This design was run with a modified .lib file in place of the original IHP SG13G2 PDK's. Gate delays, capacitances and power were changed (see the excerpt below), so these are not the results of the original IHP SG13G2. The PDK's .lef, .gds and wire RC files are unchanged.

## src/rtl/adder_operand_sequencer.sv

```systemverilog
// Pairs an incoming nibble stream into {B, A} operand bytes for the ripple adder
// and queues completed pairs in a small first-word fall-through FIFO.
module adder_operand_sequencer #(
    parameter int unsigned DEPTH = 4,
    parameter int unsigned NIB_W = 4
) (
    input  logic                   clk,
    input  logic                   rst_n,
    input  logic                   clear,
    input  logic                   in_valid,
    input  logic [NIB_W-1:0]       in_nibble,
    output logic                   in_ready,
    output logic                   op_valid,
    output logic [2*NIB_W-1:0]     op_data,
    input  logic                   op_ready,
    output logic [$clog2(DEPTH):0] level,
    output logic                   have_a
);

    localparam int unsigned PW = $clog2(DEPTH);
    localparam int unsigned LW = PW + 1;

    typedef enum logic {StWaitA, StHaveA} state_e;

    state_e             state_q, state_d;
    logic [NIB_W-1:0]   a_q, a_d;
    logic [PW-1:0]      wr_ptr_q, wr_ptr_d;
    logic [PW-1:0]      rd_ptr_q, rd_ptr_d;
    logic [LW-1:0]      level_q, level_d;
    // Low only in reset; keeps in_ready at 0 until the first edge out of reset.
    logic               run_q, run_d;
    logic               accept, push, pop;

    logic [2*NIB_W-1:0] mem [DEPTH];

    assign in_ready = run_q & ((state_q == StWaitA) | (level_q != LW'(DEPTH)));
    assign op_valid = (level_q != '0);
    assign op_data  = op_valid ? mem[rd_ptr_q] : '0;
    assign level    = level_q;
    assign have_a   = (state_q == StHaveA);

    assign accept = in_valid & in_ready;
    assign push   = accept & (state_q == StHaveA);
    assign pop    = op_valid & op_ready;

    always_comb begin
        state_d  = state_q;
        a_d      = a_q;
        wr_ptr_d = wr_ptr_q;
        rd_ptr_d = rd_ptr_q;
        level_d  = level_q;
        run_d    = 1'b1;

        if (accept) begin
            if (state_q == StWaitA) begin
                a_d     = in_nibble;
                state_d = StHaveA;
            end else begin
                state_d  = StWaitA;
                wr_ptr_d = wr_ptr_q + PW'(1);
            end
        end

        if (pop) begin
            rd_ptr_d = rd_ptr_q + PW'(1);
        end

        unique case ({push, pop})
            2'b10:   level_d = level_q + LW'(1);
            2'b01:   level_d = level_q - LW'(1);
            default: level_d = level_q;
        endcase

        if (clear) begin
            state_d  = StWaitA;
            a_d      = '0;
            wr_ptr_d = '0;
            rd_ptr_d = '0;
            level_d  = '0;
        end
    end

    always_ff @(posedge clk) begin
        if (!rst_n) begin
            state_q  <= StWaitA;
            a_q      <= '0;
            wr_ptr_q <= '0;
            rd_ptr_q <= '0;
            level_q  <= '0;
            run_q    <= 1'b0;
        end else begin
            state_q  <= state_d;
            a_q      <= a_d;
            wr_ptr_q <= wr_ptr_d;
            rd_ptr_q <= rd_ptr_d;
            level_q  <= level_d;
            run_q    <= run_d;
        end
    end

    // Storage is not reset: op_data is gated to zero whenever the FIFO is empty.
    always_ff @(posedge clk) begin
        if (rst_n && !clear && push) begin
            mem[wr_ptr_q] <= {in_nibble, a_q};
        end
    end

endmodule
```

## config.mk

```make
export PLATFORM = ihp-sg13g2
export DESIGN_NAME = adder_operand_sequencer
export DESIGN_NICKNAME = d
export VERILOG_FILES = /design/src/rtl/adder_operand_sequencer.sv
export SDC_FILE = /design/constraint.sdc
export NUM_CORES = 1
export LEC_CHECK = 0
export BUFFER_PORTS_ARGS = -buffer_cell sg13g2_buf_2
export CORE_MARGIN = 20
export CORE_UTILIZATION = 45
export CTS_CLUSTER_DIAMETER = 80
export DETAILED_ROUTE_END_ITERATION = 7
export LIB_FILES = /design/modified/sg13g2_stdcell_typ_1p20V_25C.lib
export PLACE_DENSITY = 0.66
export SETUP_SLACK_MARGIN = 0.1
export SLEW_MARGIN = 20
export SYNTH_ARGS = -nofsm -noshare
export SYNTH_HDL_FRONTEND = slang
export SYNTH_SLANG_ARGS = --single-unit
export TNS_END_PERCENT = 50
```

## constraint.sdc

```tcl
create_clock -name clk -period 3.3 [get_ports clk]
set_input_delay 0.495 -clock clk [delete_from_list [all_inputs] [get_ports clk]]
set_output_delay 0.495 -clock clk [all_outputs]
set_load 0.005 [all_outputs]
```

## ihp-sg13g2_excerpts/config.mk

```make
# From ihp-sg13g2/config.mk (excerpt)
# A value set with ?= is a default, which the design's own settings replace.
export DONT_USE_CELLS += \
sg13g2_lgcp_1 \
sg13g2_sighold \
sg13g2_slgcp_1 \
sg13g2_dfrbp_2
export CORE_MARGIN ?= 17.5
export PLACE_DENSITY ?= 0.65
export MIN_ROUTING_LAYER    ?= Metal2
export MAX_ROUTING_LAYER    ?= Metal5
```

## ihp-sg13g2_excerpts/tech.lef

```lef
# From ihp-sg13g2/lef/sg13g2_tech.lef (excerpt)
LAYER Metal2
  TYPE ROUTING ;
  DIRECTION VERTICAL ;
  PITCH 0.48 ;
  WIDTH 0.20 ;
END Metal2
LAYER Metal3
  TYPE ROUTING ;
  DIRECTION HORIZONTAL ;
  PITCH 0.42 ;
  WIDTH 0.20 ;
END Metal3
LAYER Metal4
  TYPE ROUTING ;
  DIRECTION VERTICAL ;
  PITCH 0.48 ;
  WIDTH 0.20 ;
END Metal4
LAYER Metal5
  TYPE ROUTING ;
  DIRECTION HORIZONTAL ;
  PITCH 0.42 ;
  WIDTH 0.20 ;
END Metal5
# From ihp-sg13g2/lef/sg13g2_stdcell.lef (excerpt)
SITE CoreSite
  CLASS CORE ;
  SIZE 0.48 BY 3.78 ;
END CoreSite
```

## ihp-sg13g2_excerpts/setRC.tcl

```tcl
# From ihp-sg13g2/setRC.tcl (excerpt)
# kohm/um and pF/um, for estimates until the routed wires are extracted.
set_layer_rc -layer Metal2 -resistance 2.53519E-03 -capacitance 1.69121E-04
set_layer_rc -layer Metal3 -resistance 1.54329E-03 -capacitance 1.82832E-04
set_layer_rc -layer Metal4 -resistance 6.31424E-04 -capacitance 1.66454E-04
set_layer_rc -layer Metal5 -resistance 6.84051E-04 -capacitance 8.57431E-05
set_wire_rc -signal -resistance 2.07259E-03 -capacitance 1.73072E-04
set_wire_rc -clock -resistance 2.48603E-03 -capacitance 1.44812E-04
```

## ihp-sg13g2_excerpts/modified/cells.lib

```liberty
/* modified .lib: these are not the original PDK's values */
/* Excerpt of the modified library that the flow read. It holds, for a selection of cell families,
   the type with the most total area after synthesis of the first run. It also covers part of the
   worst setup path after synthesis of the first run. Some of that path's arcs have their delay
   table, with only the index points near the path's slews and loads. Of an arc's conditions, only
   those that set its delay on the path are kept. Further tables are examples, with their first few
   index points only. Everything else is left out. */
/* /design/modified/sg13g2_stdcell_typ_1p20V_25C.lib (modified) */
library (sg13g2_stdcell_typ_1p20V_25C) {
  delay_model : table_lookup;
  capacitive_load_unit (1,pf);
  leakage_power_unit : "1pW";
  time_unit : "1ns";
  voltage_unit : "1V";
  nom_voltage : 1.2;
  power_lut_template (POWER_7x7ds1) {
    variable_1 : input_transition_time;
    variable_2 : total_output_net_capacitance;
  }
  lu_table_template (TIMING_DELAY_7x7ds1) {
    variable_1 : input_net_transition;
    variable_2 : total_output_net_capacitance;
  }
  power_lut_template (passive_POWER_7x1ds1) {
    variable_1 : input_transition_time;
  }
  cell (sg13g2_a21oi_1) {
    area : 9.072;
    cell_leakage_power : 67.5414;
    pin (Y) {
      direction : "output";
      function : "!((A1*A2)+B1)";
      max_capacitance : 0.3;
      timing () {
        related_pin : "A1";
        timing_sense : negative_unate;
        timing_type : combinational;
        cell_rise (TIMING_DELAY_7x7ds1) {
          index_1 ("0.0186, 0.0966, 0.174");
          index_2 ("0.001, 0.0234");
          values ( \
            "0.0567613, 0.216231", \
            "0.0879038, 0.255506", \
            "0.104951, 0.288527" \
          );
        }
      }
      internal_power () {
        related_pin : "B1";
        rise_power (POWER_7x7ds1) {
          index_1 ("0.0186, 0.0966");
          index_2 ("0.001, 0.0234");
          values ( \
            "0.00154335, 0.00185128", \
            "0.00150244, 0.00168001" \
          );
        }
      }
    }
    pin (A1) {
      direction : "input";
      capacitance : 0.00241114;
      rise_capacitance : 0.00238874;
      fall_capacitance : 0.00243354;
    }
    pin (A2) {
      direction : "input";
      capacitance : 0.00243959;
      rise_capacitance : 0.00247666;
      fall_capacitance : 0.00240253;
    }
    pin (B1) {
      direction : "input";
      capacitance : 0.00230263;
      rise_capacitance : 0.00235904;
      fall_capacitance : 0.00224623;
    }
  }
  cell (sg13g2_and2_1) {
    area : 9.072;
    cell_leakage_power : 94.9509;
    pin (X) {
      direction : "output";
      function : "(A*B)";
      max_capacitance : 0.3;
    }
    pin (A) {
      direction : "input";
      capacitance : 0.00274596;
      rise_capacitance : 0.00274792;
      fall_capacitance : 0.002744;
    }
    pin (B) {
      direction : "input";
      capacitance : 0.00273901;
      rise_capacitance : 0.00279666;
      fall_capacitance : 0.00268136;
    }
  }
  cell (sg13g2_and3_1) {
    area : 12.7008;
    pin (X) {
      direction : "output";
      function : "(A*B*C)";
      max_capacitance : 0.3;
      timing () {
        related_pin : "C";
        timing_sense : positive_unate;
        timing_type : combinational;
        cell_rise (TIMING_DELAY_7x7ds1) {
          index_1 ("0.0186, 0.0966");
          index_2 ("0.001, 0.0234");
          values ( \
            "0.116352, 0.201506", \
            "0.14916, 0.235052" \
          );
        }
      }
    }
    pin (A) {
      direction : "input";
      capacitance : 0.00273858;
      rise_capacitance : 0.00273089;
      fall_capacitance : 0.00274626;
    }
    pin (B) {
      direction : "input";
      capacitance : 0.00271556;
      rise_capacitance : 0.00276105;
      fall_capacitance : 0.00267007;
    }
    pin (C) {
      direction : "input";
      capacitance : 0.00272428;
      rise_capacitance : 0.00278274;
      fall_capacitance : 0.00266582;
    }
  }
  cell (sg13g2_buf_8) {
    area : 23.5872;
    cell_leakage_power : 249.368;
    pin (X) {
      direction : "output";
      function : "A";
      max_capacitance : 2.4;
      timing () {
        related_pin : "A";
        timing_sense : positive_unate;
        timing_type : combinational;
        cell_rise (TIMING_DELAY_7x7ds1) {
          index_1 ("0.174, 0.3294");
          index_2 ("0.001, 0.1872");
          values ( \
            "0.162038, 0.266131", \
            "0.210766, 0.320973" \
          );
        }
      }
    }
    pin (A) {
      direction : "input";
      capacitance : 0.0093367;
      rise_capacitance : 0.00949265;
      fall_capacitance : 0.00918076;
    }
  }
  cell (sg13g2_dfrbpq_1) {
    area : 48.9888;
    cell_leakage_power : 377.782;
    pin (Q) {
      direction : "output";
      function : "IQ";
      max_capacitance : 0.3;
      timing () {
        related_pin : "CLK";
        timing_sense : non_unate;
        timing_type : rising_edge;
        cell_rise (TIMING_DELAY_7x7ds1) {
          index_1 ("0.0186, 0.0966, 0.174");
          index_2 ("0.001, 0.0234");
          values ( \
            "0.239157, 0.338981", \
            "0.296641, 0.397344", \
            "0.335915, 0.436433" \
          );
        }
      }
    }
    pin (CLK) {
      direction : "input";
      capacitance : 0.00276968;
      rise_capacitance : 0.00296935;
      fall_capacitance : 0.00253673;
      internal_power () {
        rise_power (passive_POWER_7x1ds1) {
          index_1 ("0.0186, 0.0966");
          values ( \
            "0.00618621, 0.00596988" \
          );
        }
      }
    }
    pin (D) {
      direction : "input";
      capacitance : 0.00141962;
      rise_capacitance : 0.00140953;
      fall_capacitance : 0.00142972;
    }
    pin (RESET_B) {
      direction : "input";
      capacitance : 0.00508666;
      rise_capacitance : 0.00509659;
      fall_capacitance : 0.00507838;
    }
    ff (IQ,IQN) {
      clear : "RESET_B'";
      clocked_on : "CLK";
      next_state : "D";
    }
  }
  cell (sg13g2_inv_1) {
    area : 5.4432;
    cell_leakage_power : 27.7214;
    pin (Y) {
      direction : "output";
      function : "!(A)";
      max_capacitance : 0.3;
      timing () {
        related_pin : "A";
        timing_sense : negative_unate;
        timing_type : combinational;
        cell_rise (TIMING_DELAY_7x7ds1) {
          index_1 ("0.0186, 0.0966, 0.174");
          index_2 ("0.001, 0.0234, 0.039");
          values ( \
            "0.0298188, 0.123101, 0.185799", \
            "0.0577584, 0.1847, 0.249896", \
            "0.071716, 0.233493, 0.306294" \
          );
        }
      }
    }
    pin (A) {
      direction : "input";
      capacitance : 0.0029248;
      rise_capacitance : 0.00297758;
      fall_capacitance : 0.00287202;
    }
  }
  cell (sg13g2_mux2_1) {
    area : 18.144;
    cell_leakage_power : 179.827;
    pin (X) {
      direction : "output";
      function : "(!S*A0)+(S*A1)";
      max_capacitance : 0.3;
      timing () {
        related_pin : "S";
        timing_sense : negative_unate;
        timing_type : combinational;
        when : "(A0 * !A1)";
        cell_fall (TIMING_DELAY_7x7ds1) {
          index_1 ("0.0186, 0.0966");
          index_2 ("0.001, 0.0234, 0.039");
          values ( \
            "0.205138, 0.302932, 0.3564", \
            "0.254548, 0.352236, 0.405884" \
          );
        }
      }
      internal_power () {
        related_pin : "S";
        rise_power (POWER_7x7ds1) {
          index_1 ("0.0186, 0.0966");
          index_2 ("0.001, 0.0234, 0.039");
          values ( \
            "0.00916754, 0.00955194, 0.00957972", \
            "0.00907528, 0.0094402, 0.00949918" \
          );
        }
      }
    }
    pin (A0) {
      direction : "input";
      capacitance : 0.00297519;
      rise_capacitance : 0.00302062;
      fall_capacitance : 0.00292975;
    }
    pin (A1) {
      direction : "input";
      capacitance : 0.00308653;
      rise_capacitance : 0.00313178;
      fall_capacitance : 0.00304128;
    }
    pin (S) {
      direction : "input";
      capacitance : 0.00540383;
      rise_capacitance : 0.00545335;
      fall_capacitance : 0.00535431;
    }
  }
  cell (sg13g2_nand2b_1) {
    area : 9.072;
    cell_leakage_power : 70.7399;
    pin (Y) {
      direction : "output";
      function : "!(!A_N*B)";
      max_capacitance : 0.3;
      timing () {
        related_pin : "A_N";
        timing_sense : positive_unate;
        timing_type : combinational;
        cell_rise (TIMING_DELAY_7x7ds1) {
          index_1 ("0.0186, 0.0966");
          index_2 ("0.001, 0.0234");
          values ( \
            "0.0770931, 0.173993", \
            "0.126453, 0.224198" \
          );
        }
      }
    }
    pin (A_N) {
      direction : "input";
      capacitance : 0.00177132;
      rise_capacitance : 0.00179496;
      fall_capacitance : 0.00174769;
    }
    pin (B) {
      direction : "input";
      capacitance : 0.00239004;
      rise_capacitance : 0.00248353;
      fall_capacitance : 0.00229656;
    }
  }
  cell (sg13g2_nor4_2) {
    area : 21.7728;
    cell_leakage_power : 131.693;
    pin (Y) {
      direction : "output";
      function : "!(A+B+C+D)";
      max_capacitance : 0.6;
      timing () {
        related_pin : "D";
        timing_sense : negative_unate;
        timing_type : combinational;
        cell_rise (TIMING_DELAY_7x7ds1) {
          index_1 ("0.0186, 0.0966, 0.174, 0.3294");
          index_2 ("0.001, 0.0468");
          values ( \
            "0.0965121, 0.526867", \
            "0.134133, 0.566573", \
            "0.161836, 0.608896", \
            "0.200584, 0.698105" \
          );
        }
      }
    }
    pin (A) {
      direction : "input";
      capacitance : 0.00449193;
      rise_capacitance : 0.00444003;
      fall_capacitance : 0.00454381;
    }
    pin (B) {
      direction : "input";
      capacitance : 0.00445938;
      rise_capacitance : 0.00444585;
      fall_capacitance : 0.00447291;
    }
    pin (C) {
      direction : "input";
      capacitance : 0.00442421;
      rise_capacitance : 0.00444612;
      fall_capacitance : 0.0044023;
    }
    pin (D) {
      direction : "input";
      capacitance : 0.0043165;
      rise_capacitance : 0.00446057;
      fall_capacitance : 0.00417242;
    }
  }
  cell (sg13g2_o21ai_1) {
    area : 9.072;
    cell_leakage_power : 62.0536;
    pin (Y) {
      direction : "output";
      function : "!((A1+A2)*B1)";
      max_capacitance : 0.3;
      timing () {
        related_pin : "B1";
        timing_sense : negative_unate;
        timing_type : combinational;
        when : "(!A1 * A2)";
        cell_fall (TIMING_DELAY_7x7ds1) {
          index_1 ("0.0186, 0.0966");
          index_2 ("0.001, 0.0234, 0.039");
          values ( \
            "0.0439668, 0.180606, 0.273146", \
            "0.0738989, 0.237463, 0.331396" \
          );
        }
      }
    }
    pin (A1) {
      direction : "input";
      capacitance : 0.00337155;
      rise_capacitance : 0.00346418;
      fall_capacitance : 0.00327892;
    }
    pin (A2) {
      direction : "input";
      capacitance : 0.0033406;
      rise_capacitance : 0.00352754;
      fall_capacitance : 0.00315366;
    }
    pin (B1) {
      direction : "input";
      capacitance : 0.00320963;
      rise_capacitance : 0.00329962;
      fall_capacitance : 0.00311964;
    }
  }
  cell (sg13g2_or3_1) {
    area : 12.7008;
    cell_leakage_power : 75.5923;
    pin (X) {
      direction : "output";
      function : "(A+B+C)";
      max_capacitance : 0.3;
      timing () {
        related_pin : "A";
        timing_sense : positive_unate;
        timing_type : combinational;
        cell_rise (TIMING_DELAY_7x7ds1) {
          index_1 ("0.0186, 0.0966");
          index_2 ("0.001, 0.0234, 0.039");
          values ( \
            "0.0806955, 0.165246, 0.219884", \
            "0.131802, 0.216846, 0.271434" \
          );
        }
      }
    }
    pin (A) {
      direction : "input";
      capacitance : 0.00254235;
      rise_capacitance : 0.00255271;
      fall_capacitance : 0.00253199;
    }
    pin (B) {
      direction : "input";
      capacitance : 0.00247708;
      rise_capacitance : 0.00251309;
      fall_capacitance : 0.00244106;
    }
    pin (C) {
      direction : "input";
      capacitance : 0.00235502;
      rise_capacitance : 0.0024494;
      fall_capacitance : 0.00226064;
    }
  }
  cell (sg13g2_tiehi) {
    area : 7.2576;
    cell_leakage_power : 41.8076;
    pin (L_HI) {
      direction : "output";
      function : "1";
    }
  }
  cell (sg13g2_xor2_1) {
    area : 14.5152;
    cell_leakage_power : 138.613;
    pin (X) {
      direction : "output";
      function : "(A^B)";
      max_capacitance : 0.3;
      timing () {
        related_pin : "A";
        timing_sense : non_unate;
        timing_type : combinational;
        cell_rise (TIMING_DELAY_7x7ds1) {
          index_1 ("0.0186, 0.0966");
          index_2 ("0.001, 0.0234");
          values ( \
            "0.0880893, 0.286", \
            "0.131009, 0.33565" \
          );
        }
      }
    }
    pin (A) {
      direction : "input";
      capacitance : 0.00448131;
      rise_capacitance : 0.00453465;
      fall_capacitance : 0.00442797;
    }
    pin (B) {
      direction : "input";
      capacitance : 0.00400578;
      rise_capacitance : 0.00406908;
      fall_capacitance : 0.00394247;
    }
  }
}
```

# results with the modified .lib
======== Word level (Yosys, flattened, before mapping) ========
Memories as Yosys holds them, arrays and structs flattened. A register that Yosys moved wholly into a read port is not among the register bits.
Cells that the tools add are included.
word-level totals
  RAM bits ................................ 32
  register bits after elaboration ......... 13
  memories kept ........................... 1
  output and inout bits ................... 14
memory list
  memory  depth  bits a word  read ports  clocked after Yosys merged registers in  write ports  line  text
  mem     4      8            1           1                                        1            34    logic [2*NIB_W-1:0] mem [DEPTH];
operators by class
  multiplexer cells ....................... 8
  equal/unequal tests ..................... 3
  reduce and logical (&&, ||, !) cells .... 8
  $add $sub $neg .......................... 4
  bitwise operators ....................... 7
operator list
  kind                 number
  $mux 8               1
  $pmux 3 s2           1
  $add 2x1->2 const B  2
  $and 1x1->1          4
  $mux 1               4
  $mux 2               2
  $reduce_and 2->1     2
  $add 3x1->3 const B  1
  $ne 3x3->1 const B   1
  $reduce_bool 3->1    1
  $sub 3x1->3 const B  1
  $eq 2x1->1 const B   1
  $eq 2x2->1 const B   1
  $logic_and 1x1->1    2
  $not 1->1            2
  $reduce_bool 2->1    1
  $reduce_or 2->1      1
  $logic_not 1->1      1
  $or 1x1->1           1

======== Longest topological paths before layout ========
Gate-level depths: netlist of the first run.
  depth after elaboration ................. 8
  depth in mapped cells ................... 5
  gate-level depth less buffers ........... 4

======== Worst setup path before layout of the first run ========
OpenSTA, ideal clock, no wires.
  path kind ............................... input to register
  start ................................... input in_valid
  end ..................................... memory mem[0][0] (netlist name)
  required time ........................... 3105 ps
  cell stages on the path ................. 5
  path buffers ............................ 1
  arrival time ............................ 1461 ps
  path slack .............................. 1643 ps
  cells stage by stage .................... and3_1 -> o21ai_1 -> nor4_2 -> buf_8 -> mux2_1
on the way
  word-level cells in the longest chain between the ends .. 5
ends and longest elaborated chain
  what                          line  text
  from (decl)                   10    input logic in_valid,
  $and 1x1->1                   42    assign accept = in_valid & in_ready;
  $and 1x1->1                   43    assign push = accept & (state_q == StHaveA);
  $logic_and 1x1->1             103   if (rst_n && !clear && push) begin
  $mux 1                        103
  $mux 1 (implied by the code)  104   mem[wr_ptr_q] <= {in_nibble, a_q};
  to (decl)                     34
No other way between the ends.

======== The excerpt's cells in the synthesized netlist of the first run ========
instances and area
  library cell      number  area of all instances (sq um)
  dfrbpq_1          47      2302.5
  mux2_1            32      580.6
  a21oi_1           9       81.6
  and2_1            9       81.6
  buf_8             3       70.8
  nor4_2            3       65.3
  nand2b_1          6       54.4
  xor2_1            3       43.5
  inv_1             5       27.2
  o21ai_1           3       27.2
  and3_1            2       25.4
  or3_1             1       12.7
  tiehi             1       7.3
  other types (15)  42      616.9
  all cells         166     3997.1

======== Cell delays on the worst setup path before layout of the first run ========
OpenSTA, ideal clock, no wires.
launch
  path kind ............................... input to register
  input arrival ........................... 0.4950 ns
arcs
  library cell  pins     edge in and out  input transition (ns)  output load (pF)  cell delay (ns)  output arrival (ns)
  and3_1        C to X   rise to rise     0.0000                 0.0057            0.1265           0.6215
  o21ai_1       B1 to Y  rise to fall     0.0505                 0.0157            0.1529           0.7744
  nor4_2        D to Y   fall to rise     0.1720                 0.0095            0.2440           1.0183
  buf_8         A to X   rise to rise     0.2459                 0.0436            0.2090           1.2274
  mux2_1        S to X   rise to fall     0.0611                 0.0014            0.2339           1.4613
end of the path
  arrival time ............................ 1.4613 ns
  required time ........................... 3.1046 ns
  path slack .............................. 1.6433 ns

# results with the modified .lib
==> results_dict.tcl, run 1 <==
set metrics [dict create \
    ff_latch_area_um2 2300 \
    ys_warn_count 1 \
    reg2reg_depth 4 \
    die_area_um2 18000 \
    max-slew-margin-rel_pct 67.9 \
    clockBufferDepth 2 \
    synthCells 166 \
    cp_max_fo 8 \
    io_buffers 22 \
    fill_cells 459 \
    multi_input_area_um2 1540 \
    synth_comb_area_leader "multiplexers" \
    ys_ff_latch 47 \
    antenna_cells 0 \
    vias 1327 \
    power.density_nw_per_um2 140 \
    firstDrtPassIters 4 \
    yosys.area_share.simple_pct 11.2 \
    yosys.area.top_type "dfrbpq_1" \
    taps 0 \
    grt-ovfl-total 0 \
    antenna_found_initial 0 \
    worstHoldStart "rst_n" \
    drive_gt1_share_pct 14.4 \
    gp_routability_congestion 0.490 \
    grt_max_degree 9 \
    synth_compound_area_share_pct 3.45 \
    final_core_utilization_pct 53.9 \
    yosysTopAreaCellShare_pct 57.6 \
    syn_area_um2 4000 \
    core_area_um2 8530 \
    fp.dieW_um 134 \
    grt_pass1_wl_um 9320 \
    path_cells "mux4_1 -> and2_1 -> buf_2" \
    setup_viol 0 \
    drt_iter0_drc 29 \
    crit_family "flip-flops" \
    route.antenna.remaining_nets 0 \
    ir_drop_v 0.00136 \
    crit_cells 3 \
    drv_fanout 0 \
    yosysSeqAreaShare_pct 57.6 \
    hold_buffers 0 \
    r2r_end "mem[2][4]" \
    clock_skew_ns 0.00701 \
    clk_latency_ns 0.34 \
    hp-class "input port to flop" \
    cts_made_buffers 9 \
    tritoncts "built" \
    grt_pass1_vias 1456 \
    postCtsSetupRepairBufs 0 \
    slew_viol_final 0 \
    via_per_inst 5.46 \
    setup_tns_ns 0 \
    power_w 0.000643 \
    ys_types 28 \
    drv_cap 0 \
    grt_setup_unrepaired "false" \
    worstPathArrival_ns 1.86 \
    ctsResizeCount 0 \
    post_synth_mux_area_share_pct 22.2 \
    crit_slowest_cell "dfrbpq_1" \
    critPathBufInv 1 \
    row_count 24 \
    chipHeight_um 134 \
    start_util_pct 46.8 \
    cts_sinks 47 \
    critPathMaxStageDelay_ns 0.75 \
    synth-xor-area-share_pct 1.82 \
    hold_viol 0 \
    finalCritPeriodShare_pct 71.4 \
    status "completed" \
    htreeDepth 3 \
    netlist_top_cells_area "dfrbpq_1 58%, mux2_1 15%, mux4_1 7.6%, a21oi_1 2.0%, and2_1 2.0%" \
    fin_nets 253 \
    route.detailed.drc 0 \
    grt_util_all_layers_pct 4.89 \
    end_kind "output port" \
    pre_cts_ws_ns 0.932 \
    cp.required_ns 2.80 \
    root_buffer "buf_4" \
    fin_crit_ns 2.35 \
    finalWorstSetupSlack_ns 0.945 \
    syn_avg_cell_area_um2 24.1 \
    wire_per_inst_um 23.8 \
    timing.rr.start "level[2]" \
    cp-start-kind "flop" \
    num_io_pins 23 \
    drt-total-wl_um 5780 \
    r2r_setup_slack_ns 1.24 \
    tightest_slew_ns 0.805 \
    dp_hpwl_um 4240 \
    syn_to_final_growth_pct 15.1 \
    p_leak_nw 189 \
    crit_type "flop to output port" \
    fmax_mhz 425 \
    cp-endpoint "op_data[0]" \
    clk_pin_slew_worst_paths_ns 0.06 \
]
-- final cells by class --
| type | instances | share of cell area (%) |
|---|---|---|
| sequential | 47 | 50.0 |
| tie | 47 | 7.41 |
| clock inverter | 1 | 0.118 |
| multi-input combinational | 105 | 33.6 |
| inverter | 5 | 0.591 |
| timing repair buffer | 29 | 5.44 |
| clock buffer | 9 | 2.84 |
-- per-stage QoR --
step | hold slack (ns) | cells | area (um^2)
2_1_floorplan | 0.461 | 212 | 4330
3_3_place_gp | 0.485 | 233 | 4470
3_5_place_dp | 0.489 | 233 | 4470
4_1_cts | 0.275 | 243 | 4600
5_1_grt | 0.250 | 243 | 4600
6_report | 0.291 | 243 | 4600
-- placed cells by master, fill, tap and decap left out --
cell type   n
and3_1      2
nand2b_1    6
inv_1       6
and2_1      9
nor3_1      3
a221oi_1    1
buf_1       7
mux4_1      8
nor2b_1     2
nand3_1     3
tiehi      47
dfrbpq_1   47
nor4_2      3
nor2_1      7
buf_4       9
xnor2_1     2
buf_2      22
nand4_1     1
nand3b_1    1
mux2_1     32
a21oi_1     9
or3_1       1
nand2_1     7
o21ai_1     3
xor2_1      3
nor4_1      1
a21oi_2     1
-- cells by family (layout without fill, tap and decap cells) --
family                    count (synthesis)  count (layout)
AOI/OAI and AO/OA                        14              14
xor gates and xnor gates                  5               5
buffers and inverters                    13              44
DFF                                      47              47
muxes                                    40              40
other                                     1              47
and+or+nand+nor                          46              46
-- worst min-delay path by stage --
stage                     slack [ns]         to  cells after the start
after floorplan                 0.46     have_a                      2
after global placement          0.48  mem[1][2]                      1
after detailed placement        0.49  mem[1][5]                      1
after CTS                       0.28      run_q                      1
after global routing            0.25      run_q                      1
final                           0.29      run_q                      1
-- cell usage after synthesis (all sizes together) --
master	n
a21oi	10
a221oi	1
and2	9
and3	2
buf	8
dfrbpq	47
inv	5
mux2	32
mux4	8
nand2	7
nand2b	6
nand3	3
nand3b	1
nand4	1
nor2	7
nor2b	2
nor3	3
nor4	4
o21ai	3
or3	1
tiehi	1
xnor2	2
xor2	3
-- metal layers --
layer / GRT usage [%] / wire, um / share of wire, %
Metal5: 0 / 0 / 0
Metal4: 0 / 34 / 0.59
Metal3: 7.94 / 2680 / 46
Metal2: 12.1 / 3060 / 53
-- registers in the layout, summed over array words and instances (netlist names), named ones only --
name,flops
mem,32
a_q,4
rd_ptr_q,2
level,3
have_a,1
run_q,1
wr_ptr_q,2
-- where the power goes --
| group | switching (W) | total [W] | internal [W] |
|---|---|---|---|
| Combinational | 0.0000155 | 0.0000262 | 0.0000106 |
| Clock | 0.000124 | 0.000181 | 0.0000564 |
| Sequential | 0.00000340 | 0.000436 | 0.000433 |
| Total | 0.000143 | 0.000643 | 0.000500 |
Power figures use the tool's default switching activity.
==> run 2: changes to the inputs <==
--- a/config.mk
+++ b/config.mk
@@ -11,7 +11,7 @@
 export CTS_CLUSTER_DIAMETER = 80
 export DETAILED_ROUTE_END_ITERATION = 7
 export LIB_FILES = /design/modified/sg13g2_stdcell_typ_1p20V_25C.lib
-export PLACE_DENSITY = 0.66
+export PLACE_DENSITY = 0.69
 export SETUP_SLACK_MARGIN = 0.1
 export SLEW_MARGIN = 20
 export SYNTH_ARGS = -nofsm -noshare
==> constraint.sdc (replaced) <==
create_clock -name clk -period 1.95 [get_ports clk]
set_input_delay 0.2925 -clock clk [delete_from_list [all_inputs] [get_ports clk]]
set_output_delay 0.2925 -clock clk [all_outputs]
set_load 0.005 [all_outputs]
# results with the modified .lib
==> run 2 against run 1 <==
- combinational power grew 73%
- via count increased by 0.38%
- core utilization rose by 1.0 points
- cell area rose by 1.9%
- clock power is 67% higher
- largest cell class unchanged
- largest power group unchanged
==> results_dict.tcl, run 2 (synthesized netlist as in run 1, its figures left out) <==
set metrics [dict create \
    grt_max_degree 9 \
    drv_fanout 0 \
    grt_setup_unrepaired "true" \
    finalWorstSetupSlack_ns 0.189 \
    end_kind "flop" \
    final_common_cell "tiehi" \
    chipHeight_um 134 \
    worstPathArrival_ns 1.92 \
    clock_skew_ns 0.00556 \
    grt_pass1_vias 1460 \
    clockBufferDepth 2 \
    io_buffers 22 \
    power_w 0.00109 \
    drv_cap 0 \
    grt-ovfl-total 0 \
    tightest_slew_ns 0.269 \
    p_leak_nw 186 \
    final_cell_mix "47 x tiehi, 45 x dfrbpq_1, 32 x mux2_1" \
    power.density_nw_per_um2 232 \
    dp_hpwl_um 4270 \
    fin_crit_ns 1.76 \
    htreeDepth 3 \
    path_cells "nand2b_1 -> o21ai_1 -> buf_2 -> nor4_2 -> buf_2 -> mux2_1" \
    cts_sinks 47 \
    antenna_cells 0 \
    fmax_mhz 568 \
    wire_per_inst_um 23.7 \
    num_io_pins 23 \
    finalCritPeriodShare_pct 90.3 \
    antenna_found_initial 0 \
    ir_drop_v 0.00148 \
    core_area_um2 8530 \
    slew_viol_final 0 \
    clk_pin_slew_worst_paths_ns 0.07 \
    critical_path.most_common_cell "buf_2" \
    hold_buffers 0 \
    fin_nets 261 \
    hold_viol 0 \
    max-slew-margin-rel_pct 89.3 \
    top_register "mem" \
    taps 0 \
    route.detailed.drc 0 \
    row_count 24 \
    die_area_um2 18000 \
    crit_slowest_cell "dfrbpq_1" \
    route.antenna.remaining_nets 0 \
    cp.required_ns 2.11 \
    setup_tns_ns 0 \
    grt_pass1_wl_um 9420 \
    via_per_inst 5.31 \
    status "completed" \
    holdWs_ns 0.0784 \
    cts_made_buffers 9 \
    grt_util_all_layers_pct 4.94 \
    cp-start-kind "flop" \
    hp-class "input port to flop" \
    pre_cts_ws_ns 0.187 \
    crit_type "flop to flop" \
    final_core_utilization_pct 54.9 \
    drive_gt1_share_pct 17.9 \
    syn_to_final_growth_pct 17.3 \
    clk_latency_ns 0.34 \
    fill_cells 446 \
    critPathMaxStageDelay_ns 0.34 \
    start_util_pct 46.8 \
    cp_max_fo 8 \
    largest_reg_flops 32 \
    drt_iter0_drc 72 \
    setup_viol 0 \
    vias 1332 \
    firstDrtPassIters 4 \
    root_buffer "buf_4" \
    fp.dieW_um 134 \
    tritoncts "built" \
    gp_routability_congestion 0.469 \
    drt-total-wl_um 5940 \
]
==> run 2: cell count changes in the layout (fill, tap and decap cells not counted) <==
cell	change
dfrbpq_1	-2
dfrbpq_2	+2
or3_2	+1
buf_2	+5
or3_1	-1
buf_1	+1
buf_4	+2
==> run 2: worst max-delay path, delay by kind of cell (launching register included) <==
kind            cells  cell delay (ns)
buf+inv             2             0.47
mux                 1             0.31
simple gates        2             0.32
flops               1             0.34
compound gates      1             0.13
==> run 2: what timing repair did <==
action | 4_1_cts | 5_1_grt
pin swaps | 0 | 2
endpoints found under the setup margin | 6 | 41
gates cloned | 0 | 0
gates resized for setup | 2 | 5
hold endpoints to repair | 0 | 0
setup buffers | 0 | 3
==> run 2: per-layer routing <==
| metal | wire length [um] | global-route usage, % |
|---|---|---|
| Metal4 | 65 | 0 |
| Metal5 | 0 | 0 |
| Metal3 | 2540 | 7.38 |
| Metal2 | 3330 | 13.1 |
==> run 2: worst paths after layout <==
check / start / slack (ns) / depth (start not counted) / endpoint
worst max register to register: level[0] / 0.19 / 6 / mem[1][2]
worst min-delay path: rst_n / 0.08 / 1 / run_q
worst min register to register: mem[2][0] / 0.51 / 1 / mem[2][0]
worst max-delay path: level[0] / 0.19 / 6 / mem[1][2]
==> run 2: power breakdown <==
| group | total, W | switching, W | internal, W |
|---|---|---|---|
| combinational | 0.0000454 | 0.0000272 | 0.0000182 |
| sequential | 0.000738 | 0.00000553 | 0.000733 |
| clock | 0.000302 | 0.000206 | 0.0000953 |
==> run 2: area by class of cell <==
type	instances	area, um^2	area share [%]
clock buffer	9	131	2.79
clock inverter	1	5.44	0.116
inverter	5	27.2	0.580
multi-input combinational	105	1550	33.0
sequential	47	2310	49.2
tie	47	341	7.28
timing repair buffer	37	332	7.08
==> run 2: through the flow <==
step                instance area [um^2]  instances
floorplan                           4330        212
global placement                    4510        238
detailed placement                  4510        238
CTS                                 4650        248
global route                        4690        251
finish                              4690        251
==> run 3: changes to the inputs <==
--- a/config.mk
+++ b/config.mk
@@ -5,9 +5,12 @@
 export SDC_FILE = /design/constraint.sdc
 export NUM_CORES = 1
 export LEC_CHECK = 0
+export ABC_AREA = 1
 export BUFFER_PORTS_ARGS = -buffer_cell sg13g2_buf_2
+export CAP_MARGIN = 20
 export CORE_MARGIN = 20
 export CORE_UTILIZATION = 45
+export CTS_BUF_LIST = sg13g2_buf_8
 export CTS_CLUSTER_DIAMETER = 80
 export DETAILED_ROUTE_END_ITERATION = 7
 export LIB_FILES = /design/modified/sg13g2_stdcell_typ_1p20V_25C.lib
# results with the modified .lib
==> run 3 against run 2 <==
- core utilization rose by 2.9 points
- wire length rose by 13%
- flip-flop and latch count did not move
- clock power rose by 40%
- cell area rose by 5.3%
- area after synthesis rose by 0.14%
- worst hold slack improved by 0.089 ns
- sequential power fell by 0.8%
- fmax rose by 0.22%
- global-route usage rose by 0.44 points
- total power rose by 13%
- highest routed layer unchanged
==> results_dict.tcl, run 3 <==
set metrics [dict create \
    status "completed" \
    dp_hpwl_um 5210 \
    top_register "mem" \
    max-slew-margin-rel_pct 81.5 \
    hp-class "input port to flop" \
    yosys.area.top_type "dfrbpq_1" \
    taps 0 \
    root_buffer "buf_8" \
    clockBufferDepth 2 \
    drv_fanout 0 \
    gp_routability_congestion 0.469 \
    fmax_mhz 569 \
    ys_warn_count 1 \
    netSwitchingFraction_pct 24.0 \
    grt_pass1_vias 1798 \
    row_count 24 \
    setup_viol 0 \
    metal2Wirelength_um 3730 \
    die_area_um2 18000 \
    drive_gt1_share_pct 18.3 \
    power_switching_w 0.000295 \
    io_buffers 22 \
    vias 1792 \
    p_leak_nw 169 \
    clk_pin_slew_worst_paths_ns 0.04 \
    wl_metal4_um 155 \
    clockPowerShare_pct 34.3 \
    cp-start-kind "flop" \
    end_kind "flop" \
    wl_metal3_um 2850 \
    drt_iter0_drc 77 \
    synthCells 249 \
    drt-total-wl_um 6740 \
    holdWs_ns 0.167 \
    tightest_slew_ns 0.463 \
    synth_commonest_cells "47 x a21oi_1, 47 x dfrbpq_1, 38 x o21ai_1" \
    power_frac_comb_pct 6.2 \
    cell_internal_pwr_w 0.000936 \
    hold_viol 0 \
    grt_pass1_wl_um 10500 \
    via_per_inst 5.21 \
    slew_viol_final 0 \
    htreeDepth 3 \
    fp.dieW_um 134 \
    cp.required_ns 2.02 \
    syn_avg_cell_area_um2 16.1 \
    route.detailed.drc 0 \
    synthFlopType "dfrbpq_1" \
    num_io_pins 23 \
    antenna_found_initial 0 \
    hold_buffers 0 \
    grt_setup_unrepaired "true" \
    chipHeight_um 134 \
    fin_nets 354 \
    ys_ff_latch 47 \
    syn_area_um2 4000 \
    drv_cap 0 \
    cts_made_buffers 9 \
    worstPathArrival_ns 1.83 \
    grt_max_degree 9 \
    finalCritPeriodShare_pct 90.1 \
    final_cell_mix "47 x a21oi_1, 47 x tiehi, 44 x dfrbpq_1" \
    netlist_top_cells_area "dfrbpq_1 58%, a21oi_1 11%, o21ai_1 8.6%, inv_1 4.5%, nand2_1 3.8%" \
    yosysSeqAreaShare_pct 57.5 \
    crit_type "flop to flop" \
    setup_tns_ns 0 \
    ys_types 24 \
    grt-ovfl-total 0 \
    core_area_um2 8530 \
    power.density_nw_per_um2 249 \
    wire_per_inst_um 19.6 \
    fill_cells 486 \
    firstDrtPassIters 4 \
    grt_util_all_layers_pct 5.38 \
    cts_sinks 47 \
    largest_reg_flops 32 \
    power_frac_seq_pct 59.5 \
    clk_latency_ns 0.26 \
    clock_skew_ns 0.00322 \
    antenna_cells 0 \
    syn_to_final_growth_pct 23.4 \
    yosysTopAreaCellShare_pct 57.5 \
    cp_max_fo 6 \
    route.antenna.remaining_nets 0 \
    ir_drop_v 0.00344 \
    fin_crit_ns 1.76 \
    start_util_pct 46.9 \
    tritoncts "built" \
]
[run 3: cell types whose count changed after synthesis, moves of 5 or more]
cell and change:
a21oi_1 +38, and2_1 -7, inv_1 +28, mux2_1 -32, mux4_1 -8, nand2_1 +14
nand2_2 +5, nand2b_1 -6, nor2_1 +14, nor2_2 +5, o21ai_1 +35
[run 3: cell families (layout without fill, tap and decap cells)]
group / count (synthesis) / count (layout) / synth area share [%]
buf+inv: 43 / 92 / 7.12
other cells: 1 / 47 / 0.181
xor+xnor: 2 / 2 / 0.725
compound gates: 87 / 87 / 19.9
simple gates: 69 / 69 / 14.5
flops: 47 / 47 / 57.5
[run 3: layout make-up]
cell class / count / area [um^2] / area share (%)
clock inverters: 1 / 5.44 / 0.110
flip-flops and latches: 47 / 2310 / 46.7
tie cells: 47 / 341 / 6.91
multi-input cells: 158 / 1430 / 29.0
clock buffers: 9 / 212 / 4.30
inverters: 34 / 189 / 3.82
repair buffers: 48 / 450 / 9.11
[run 3: through the flow]
step	cell area, um^2	utilization [%]	power [W]	instances	worst slack [ns]
finish	4940	57.9	0.00123	344	0.193
global route	4940	57.9	0.00130	344	0.0380
CTS	4800	56.3	0.00125	338	0.0950
detailed placement	4580	53.7	0.000814	328	0.106
global placement	4580	53.7	0.000812	328	0.141
floorplan	4340	-	0.000784	295	0.322
[run 3: worst paths after layout]
check             cells past startpoint       from  slack (ns)        end
setup / recovery                      8   level[0]        0.19  mem[2][5]
hold / removal                        1      rst_n        0.17      run_q
setup reg to reg                      8   level[0]        0.19  mem[2][5]
hold reg to reg                       2  mem[0][1]        0.45  mem[0][1]
[run 3: critical path: stages, from the launching register on]
cell and delay [ns]:
dfrbpq_2 0.31, nor2_2 0.10, a21oi_2 0.12, nand3_1 0.22, nor3_2 0.23, nand2_2 0.26, buf_8 0.19, nor2_2 0.08
a21oi_1 0.05
[run 3: power groups by stage]
stage          registers, W   logic, W  clock network, W
3_3_place_gp       0.000740  0.0000717                 0
3_5_place_dp       0.000741  0.0000731                 0
4_1_cts            0.000732  0.0000736          0.000440
2_1_floorplan      0.000738  0.0000462                 0
5_1_grt            0.000734  0.0000901          0.000473
6_report           0.000732  0.0000764          0.000422
[run 3: timing repair]
| action | 4_1_cts | 5_1_grt |
|---|---|---|
| hold endpoints to repair | 0 | 0 |
| setup buffers | 0 | 6 |
| gates resized for setup | 1 | 20 |
| setup endpoints to repair | 2 | 40 |
| pin swaps | 0 | 5 |
[run 3: layer usage]
metal / global-route usage, % / share of wire, % / vias up
Metal4: 0 / 2.3 / 0
Metal5: 0 / 0 / -
Metal1: - / - / 1000
Metal2: 13.9 / 55 / 768
Metal3: 8.32 / 42 / 24
